--- src/rtl/error_latch_bank.sv ---
// Multi-channel fault latch: consecutive-sample filter per channel, masking,
// acknowledge-based clearing and first-fault capture driving an alarm lamp.
module error_latch_bank #(
  parameter int N_CH             = 8,
  parameter int FILT_CYC         = 4,
  parameter int LA_on_when_Reset = 0,
  localparam int FF_W            = (N_CH > 1) ? $clog2(N_CH) : 1,
  localparam int CNT_W           = (FILT_CYC > 1) ? $clog2(FILT_CYC + 1) : 1
) (
  input  logic            clk,
  input  logic            reset,
  input  logic [N_CH-1:0] in,
  input  logic [N_CH-1:0] mask,
  input  logic            clear,
  input  logic            LA_Test,
  output logic [N_CH-1:0] out,
  output logic            LA,
  output logic [FF_W-1:0] first_fault,
  output logic            first_valid
);

  localparam logic [CNT_W-1:0] CNT_LAST = CNT_W'(FILT_CYC - 1);

  logic [N_CH-1:0] r_out;
  logic [N_CH-1:0] w_qual;
  logic [N_CH-1:0] w_set;
  logic [N_CH-1:0] w_clr;
  logic [N_CH-1:0] w_out_next;
  logic [FF_W-1:0] r_first_fault;
  logic            r_first_valid;
  logic [FF_W-1:0] w_lowest_set;

  genvar gi;
  generate
    for (gi = 0; gi < N_CH; gi++) begin : g_ch
      logic [CNT_W-1:0] r_cnt;

      // A sample only counts while the channel is faulty, unmasked and not yet latched.
      assign w_qual[gi] = ~in[gi] & ~mask[gi] & ~r_out[gi];
      assign w_set[gi]  = w_qual[gi] & (r_cnt == CNT_LAST);
      assign w_clr[gi]  = clear & r_out[gi] & in[gi];

      always_ff @(posedge clk) begin
        if (reset) begin
          r_cnt <= '0;
        end else if (w_qual[gi] && (r_cnt != CNT_LAST)) begin
          r_cnt <= r_cnt + 1'b1;
        end else begin
          r_cnt <= '0;
        end
      end
    end
  endgenerate

  assign w_out_next = (r_out | w_set) & ~w_clr;

  always_comb begin
    w_lowest_set = '0;
    for (int i = N_CH - 1; i >= 0; i--) begin
      if (w_set[i]) begin
        w_lowest_set = FF_W'(i);
      end
    end
  end

  always_ff @(posedge clk) begin
    if (reset) begin
      r_out         <= '0;
      r_first_valid <= 1'b0;
      r_first_fault <= '0;
    end else begin
      r_out <= w_out_next;
      if (w_out_next == '0) begin
        r_first_valid <= 1'b0;
      end else if ((|w_set) && (!r_first_valid || ((r_out & ~w_clr) == '0))) begin
        // Capture also when clear empties the old latches on the same edge a new one sets.
        r_first_valid <= 1'b1;
        r_first_fault <= w_lowest_set;
      end
    end
  end

  assign out         = r_out;
  assign first_fault = r_first_fault;
  assign first_valid = r_first_valid;
  assign LA          = (|r_out) | LA_Test | ((LA_on_when_Reset != 0) & reset);

endmodule

--- config.mk ---
export PLATFORM = ihp-sg13g2
export DESIGN_NAME = error_latch_bank
export DESIGN_NICKNAME = d
export VERILOG_FILES = /design/src/rtl/error_latch_bank.sv
export SDC_FILE = /design/constraint.sdc
export NUM_CORES = 1
export LEC_CHECK = 0
export BUFFER_PORTS_ARGS = -buffer_cell sg13g2_buf_2
export CORE_MARGIN = 17
export CORE_UTILIZATION = 50
export DETAILED_ROUTE_END_ITERATION = 8
export PLACE_DENSITY = 0.86
export SYNTH_ARGS = -nofsm -noshare
export SYNTH_HDL_FRONTEND = slang
export SYNTH_SLANG_ARGS = --single-unit
--- constraint.sdc ---
create_clock -name clk -period 2.58 [get_ports clk]
set_input_delay 0.774 -clock clk [delete_from_list [all_inputs] [get_ports clk]]
set_output_delay 0.774 -clock clk [all_outputs]
set_load 0.03 [all_outputs]
# ---- Word-level counts from Yosys, hierarchy flattened
# Cells that the tools add are included.
dict set report op_classes {
  n_addsub 8
  eq_ne 16
  mux 8
  bitwise_logic 78
  reduce_logical 25
}
# operator count
set ops {}
lappend ops {{AND 1 bit} 40}
lappend ops {{inverter 1 bit} 33}
lappend ops {{adder 3 x 1 -> 3 bit, second input constant} 8}
lappend ops {{== test 3 x 2 -> 1 bit, second input constant} 8}
lappend ops {{two-way mux 3 bit} 8}
lappend ops {{inequality test 3 x 2 -> 1 bit, second input constant} 8}
lappend ops {{OR reduction 2 bit} 9}
lappend ops {{AND 8 bit} 2}
lappend ops {{logical NOT 8 bit} 2}
lappend ops {{OR reduction 8 bit} 2}
lappend ops {{logical AND 1 bit} 9}
lappend ops {{inverter 8 bit} 1}
lappend ops {{OR 8 bit} 1}
lappend ops {{AND reduction 2 bit} 1}
lappend ops {{logical NOT 1 bit} 1}
lappend ops {{logical OR 1 bit} 1}
lappend ops {{OR 1 bit} 1}
dict set report totals {
  ff_bits 36
  input_bits 20
  output_inout_bits 13
  elab_cells 146
}

# ---- Longest topological paths before layout
# Gate-level depths: netlist (run 1).
dict set report depth {
  ltp_word 12
  depth_mapped 6
  ltp_nobuf 6
}

# ---- Worst setup path after synthesis (run 1)
# No wires, ideal clock.
dict set report synth_path {
  path_type {in2out}
  from {input port LA_Test}
  to {output port LA}
  arrival_ns 1.052
  required_ns 1.806
  setup_slack_ns 0.754
  cell_stages 2
  n_path_buf 0
  cell_sequence {nor2_1 nand3_1}
}
dict set report synth_between {
  elab_chain_cells 1
}
# item line
set synth_rtl {}
lappend synth_rtl {{start, declared} 15} ;# input logic LA_Test,
lappend synth_rtl {{OR 1 bit} 86} ;# assign LA = (|r_out) | LA_Test | ((LA_on_when_Reset != 0) & reset);
lappend synth_rtl {{end, declared} 17} ;# output logic LA,
# Every way passes these cells.

# ---- Worst setup path in the final report (run 1)
# Same ends and word-level chain as after synthesis.

==> flow_summary.ini, run 1 <==
[worst_setup_path]
r2r_cells = 6
crit_type = in2out
crit_family = buffers and inverters
critical_path.endpoint = LA
cp.arrival_ps = 1080
critPathBufInv = 2
path_depth = 4
rr_startpoint = out[1]
r2r_slack_ps = 1300
cpPeakStageDelay_ps = 130
crit_start = LA_Test
crit_fanout = 1
crit_path_cell_trace = buf_2 -> nor2_1 -> nand3_1 -> buf_2
end_kind = output port
worstPathRequired_ps = 1810
critPathLaunchType = input port
r2r-end = first_fault[1]
crit_slowest_cell = buf_2
crit_top_cell = buf_2

[routing]
drt_first_pass_iters = 4
vias = 1330
vias_per_cell = 5.299
ant_nets = 0
finalWirelength_microns = 5251
drcViolationCount = 0
routedWlPerCell_microns = 20.92
drtIter0Drc = 112

[placement]
gp_congestion = 0.4882
place_inst = 238
hpwl_microns = 4203
port-buffer-count = 32

[layout]
fillers = 278
seq_area_sq_um = 1764
areaGrowthSynthToFinish_pct = 23.76
final_cells = 251
nets = 269
drive_gt1_share_pct = 17.13
diodes = 0
multi_input_area_sq_um = 1136

[timing]
drv_fanout = 0
worst_pin_slew_ps = 208.5
min_period_ps = 1855
rsz0062_at_grt = false
fmax_mhz = 539.2
slew_violations = 0
setup_violations = 0
tns_ps = 0
finalClockSkew_ps = 3.194
slew_headroom_pct = 91.69
fin_crit_sh_pct = 71.88
finalHoldViolations = 0

[power_and_ir_drop]
comb_power_share_pct = 3.6
clkPwrFrac_pct = 24.3
power.switching_mw = 0.1522
power_density_nw_per_um2 = 289.0
ir_worst_vdd_mv = 3.009
leakage_nw = 128.6
netSwitchingFraction_pct = 14.36
power.internal_mw = 0.9073
power.sequential.fraction_pct = 72.1
finalPower_mw = 1.060

[worst_hold_path]
hold_path.class = reg2reg

[floorplanning]
initial_core_util_pct = 54.05
fp-row-count = 19
die_x_microns = 111.0
coreArea_sq_um = 5481
die_h_microns = 111.0
die-area_sq_um = 12320
taps = 0
top_level_ports = 33

[clock_network]
clockRootBuffer = buf_4
clk_latency_ps = 220
cts_tree = built
clk_path_buf_depth = 2
cts_buffers = 9
htreeDepth = 3
cts_sinks = 36
post_cts_resized = 0
clkTransAtPathRegs_ps = 40
ctsHoldBuffers = 0
cts_post_setup_buffers_inserted = 0

[global_route]
antenna_found_initial = 0
grt_pass1_wl_microns = 8611
overflow = 0
grt_max_degree = 9
track_usage_pct = 6.444
grt_pass1_vias = 1400

[synth]
ys_ff_latch = 36
ys_warn_count = 1
syn_area_sq_um = 2963
synth_cell_types = 20
syn_inst = 170
avgSynthCellArea_sq_um = 17.43
ys_seq_area_share_pct = 59.53

[run_status]
status = finished, final reports clean

[flow_run]
drv_cap = 0
==> synth_stat cells <==
| cell | n | share of area (%) |
|---|---|---|
| dfrbpq_1 | 36 | 60 |
| inv_1 | 9 | 1.7 |
| nor2_1 | 19 | 4.7 |
| nor4_1 | 1 | 0.37 |
| nor3_1 | 15 | 4.6 |
| tiehi | 1 | 0.24 |
| a221oi_1 | 1 | 0.49 |
| xnor2_1 | 8 | 3.9 |
| buf_1 | 1 | 0.24 |
| a21oi_1 | 13 | 4.0 |
| nand4_1 | 3 | 1.1 |
| o21ai_1 | 3 | 0.92 |
| nor3_2 | 2 | 1.1 |
| and3_1 | 2 | 0.86 |
| nand2b_1 | 2 | 0.61 |
| a22oi_1 | 5 | 1.8 |
| and4_1 | 3 | 1.5 |
| nand3_1 | 9 | 2.8 |
| nand2_1 | 27 | 6.6 |
| and2_1 | 10 | 3.1 |
==> cells by family after synthesis <==
group           synth area share [%]
other cells                   0.2450
buf+inv                        1.898
flops                          59.53
simple gates                   27.19
compound gates                 7.220
xor+xnor                       3.919
==> power groups by stage <==
stage	Clock (mW)	Combinational (mW)	Sequential (mW)
final	0.257	0.0379	0.764
after global routing	0.290	0.0428	0.764
after CTS	0.265	0.0370	0.764
after detailed placement	0	0.0368	0.773
after global placement	0	0.0361	0.773
after floorplan	0	0.0195	0.772
==> area by class of cell <==
| cell class | count | area share (%) |
|---|---|---|
| Tie cell | 36 | 7.125 |
| Clock buffer | 9 | 3.563 |
| Timing Repair Buffer | 34 | 8.313 |
| Sequential cell | 36 | 48.10 |
| Clock inverter | 4 | 0.5938 |
| Multi-Input combinational cell | 123 | 30.97 |
| Inverter | 9 | 1.336 |
==> flip-flops by register name, indices dropped and copies added, names as in the netlist <==
register / count
first_fault: 3
first_valid: 1
g_ch.r_cnt: 24
out: 8
==> cells in the final DEF, fill, tap and decap left out, drive strengths merged, types with 5 or more instances in the layout <==
cell    count
a21oi      13
a22oi       5
and2       10
buf        43
dfrbpq     36
inv        13
nand2      27
nand3       9
nor2       19
nor3       17
tiehi      36
xnor2       8
==> layer usage <==
| metal | share of wire, % | wire length (microns) | vias up | global-route usage [%] |
|---|---|---|---|---|
| Metal2 | 54 | 2827 | 574 | 16.26 |
| Metal1 | - | - | 732 | - |
| Metal5 | 0 | 0 | - | 0 |
| Metal4 | 2.7 | 144 | 0 | 0.3112 |
| Metal3 | 43 | 2280 | 24 | 10.02 |
==> stage by stage <==
step	hold WS, ps	cell area (sq um)	worst slack (ps)	utilization [%]
2_1_floorplan	252.1	3217	753.6	-
3_3_place_gp	263.3	3514	724.7	64.12
3_5_place_dp	268.5	3514	688.3	64.12
4_1_cts	279.3	3667	718.4	66.90
5_1_grt	297.1	3667	710.8	66.90
6_report	275.2	3667	725.4	66.90
==> how the worst min path moves through the flow <==
stage	from	end	slack (ps)	depth (start not counted)
after global placement	g_ch[4].r_cnt[0]	g_ch[4].r_cnt[0]	260	1
after detailed placement	g_ch[0].r_cnt[0]	g_ch[0].r_cnt[0]	270	1
after floorplan	g_ch[0].r_cnt[0]	g_ch[0].r_cnt[0]	250	1
final	g_ch[4].r_cnt[0]	g_ch[4].r_cnt[0]	280	1
after global routing	g_ch[0].r_cnt[2]	g_ch[0].r_cnt[2]	300	2
after CTS	g_ch[0].r_cnt[0]	g_ch[0].r_cnt[0]	280	1
Power figures use the tool's default switching activity.
==> inputs of run 2 (changes only) <==
Settings changed: ABC_AREA set to 1, PLACE_DENSITY 0.86 to 0.88.
Clock period 2.58 ns to 1.5 ns, I/O delays scaled along.
==> run 2 against run 1 <==
Total power is 72% higher. Area after synthesis rose by 6.2%. Highest routed layer is now Metal5. First-iteration DRC count shrank 20%. Critical endpoint unchanged. Final area is 5.0% higher. Core utilization is 2.2 points lower. Global-route usage fell by 0.29 points. Largest power group unchanged. Synthesized cell count grew 19%.
==> flow_summary.ini, run 2 <==
[run_status]
status = finished, final reports clean

[routing]
wl_metal2_microns = 2966
drt_first_pass_iters = 4
vias_per_cell = 5.173
routedWlPerCell_microns = 18.74
ant_nets = 0
routed-wl-metal4_microns = 262
vias = 1464
dr_wl_metal3_microns = 2068
finalWirelength_microns = 5303
drcViolationCount = 0
drtIter0Drc = 90

[timing]
finalHoldViolations = 0
tns_ps = 0
fmax_mhz = 727.0
drv_fanout = 0
slew_headroom_pct = 92.17
setup_violations = 0
min_period_ps = 1376
rsz0062_at_grt = false
fin_crit_sh_pct = 91.70
setup_slack_ps = 124.5
slew_violations = 0
worst_pin_slew_ps = 196.2
finalClockSkew_ps = 2.712

[layout]
final_cell_mix = dfrbpq_1, tiehi, nand2_1, nor2_1, buf_2
stdcell_area_sq_um = 3850
largest_reg_flops = 24
nets = 301
areaGrowthSynthToFinish_pct = 22.38
fillers = 312
drive_gt1_share_pct = 20.49
diodes = 0
regMostFlops = g_ch.r_cnt

[clock_network]
cts_post_setup_buffers_inserted = 0
htreeDepth = 3
post_cts_resized = 0
clk_path_buf_depth = 2
ctsHoldBuffers = 0
clk_latency_ps = 220
clockRootBuffer = buf_4
clkTransAtPathRegs_ps = 40
cts_sinks = 36
cts_tree = built
cts_buffers = 9

[floorplanning]
fp-row-count = 20
die_h_microns = 113.3
die-area_sq_um = 12840
initial_core_util_pct = 52.87
top_level_ports = 33
die_x_microns = 113.3
taps = 0
coreArea_sq_um = 5951

[global_route]
overflow = 0
grt_pass1_wl_microns = 8373
grt_pass1_vias = 1444
antenna_found_initial = 0
grt_max_degree = 9
track_usage_pct = 6.159

[synth]
yosysMostFrequentCell = dfrbpq_1
yosysTopAreaCellShare_pct = 56.06
ys_ff_latch = 36
ys_seq_area_share_pct = 56.06
syn_inst = 202
ys_warn_count = 1
synthTopCellsByArea = dfrbpq_1, nand2_1, nor2_1
synthTopCellsByCount = dfrbpq_1, nand2_1, nor2_1
synth_cell_types = 25
synth_ff_type = dfrbpq_1
synth_top_area_cell = dfrbpq_1
avgSynthCellArea_sq_um = 15.58
syn_area_sq_um = 3146

[power_and_ir_drop]
power_density_nw_per_um2 = 473.8
leakage_nw = 148.3
ir_worst_vdd_mv = 3.458

[worst_setup_path]
critPathLaunchType = flip-flop
end_kind = output port
crit_type = reg2out
worstPathRequired_ps = 1050
crit_fanout = 4
cp.arrival_ps = 930

[placement]
dpl_worst_slack_ps = 95.89
port-buffer-count = 32
gp_congestion = 0.4863
placed_area_sq_um = 3698
hpwl_microns = 4325

[worst_hold_path]
hold_path.class = reg2reg

[flow_run]
drv_cap = 0
-- run 2: cell types whose count changed after synthesis, sizes merged, moves of 2 or more --
cell    previous run  this run
nor2b              0         6
and2              10         2
a21o               0         2
and4               3         0
nand3b             0         2
xnor2              8         0
nor2              19        35
nand2             27        39
o21ai              3         5
inv                9        26
a22oi              5         0
nand2b             2         4
nand3              9         5
-- run 2: where the power goes --
part           switching, mW  internal, mW
clock                  0.214         0.227
sequential           0.00443          1.31
combinational         0.0438        0.0250
total                  0.262          1.56
-- run 2: path summary, 6_finish.rpt --
path                            to  cells past startpoint  slack, ps             start
setup / recovery                LA                      3        120            out[6]
hold / removal    g_ch[1].r_cnt[0]                      1        270  g_ch[1].r_cnt[0]
setup reg to reg    first_fault[1]                      8        430            out[3]
hold reg to reg   g_ch[1].r_cnt[0]                      1        270  g_ch[1].r_cnt[0]
-- run 2: per-stage QoR --
stage / util, % / hold WS, ps / std cells / power (mW)
after CTS: 64.70 / 268.8 / 283 / 1.837
final: 64.70 / 265.7 / 283 / 1.824
after floorplan: - / 243.7 / 237 / 1.365
after detailed placement: 62.13 / 256.9 / 270 / 1.396
after global routing: 64.70 / 278.1 / 283 / 1.886
after global placement: 62.13 / 259.4 / 270 / 1.395
-- run 2: area by class of cell --
cell class,instances,area (sq um),share of cell area (%)
clock inverters,4,21.77,0.5655
tie cells,36,261.3,6.786
multi-input cells,137,1210,31.43
clock buffers,9,130.6,3.393
flip-flops and latches,36,1764,45.81
repair buffers,35,312.1,8.106
inverters,26,150.6,3.911
-- run 2: critical path, stage by stage, from the launching register on --
cell and delay, ps:
dfrbpq_1 220, nor4_1 190, nand4_1 140, buf_2 150
-- run 2: routing by layer --
metal / GRT usage, % / share of wire, % / up-vias
Metal2: 17.19 / 56 / 615
Metal1: - / - / 799
Metal4: 0 / 4.9 / 2
Metal3: 8.512 / 39 / 48
Metal5: 0 / 0.094 / -
-- run 2: cells by family (layout without fill, tap and decap cells) --
logic type	count (synthesis)	in the layout	share of synthesized area (%)
buffers and inverters	28	74	5.248
other	1	36	0.2307
AO/OA/AOI/OAI	19	19	5.882
AND/OR/NAND/NOR	118	118	32.58
flip-flops	36	36	56.06
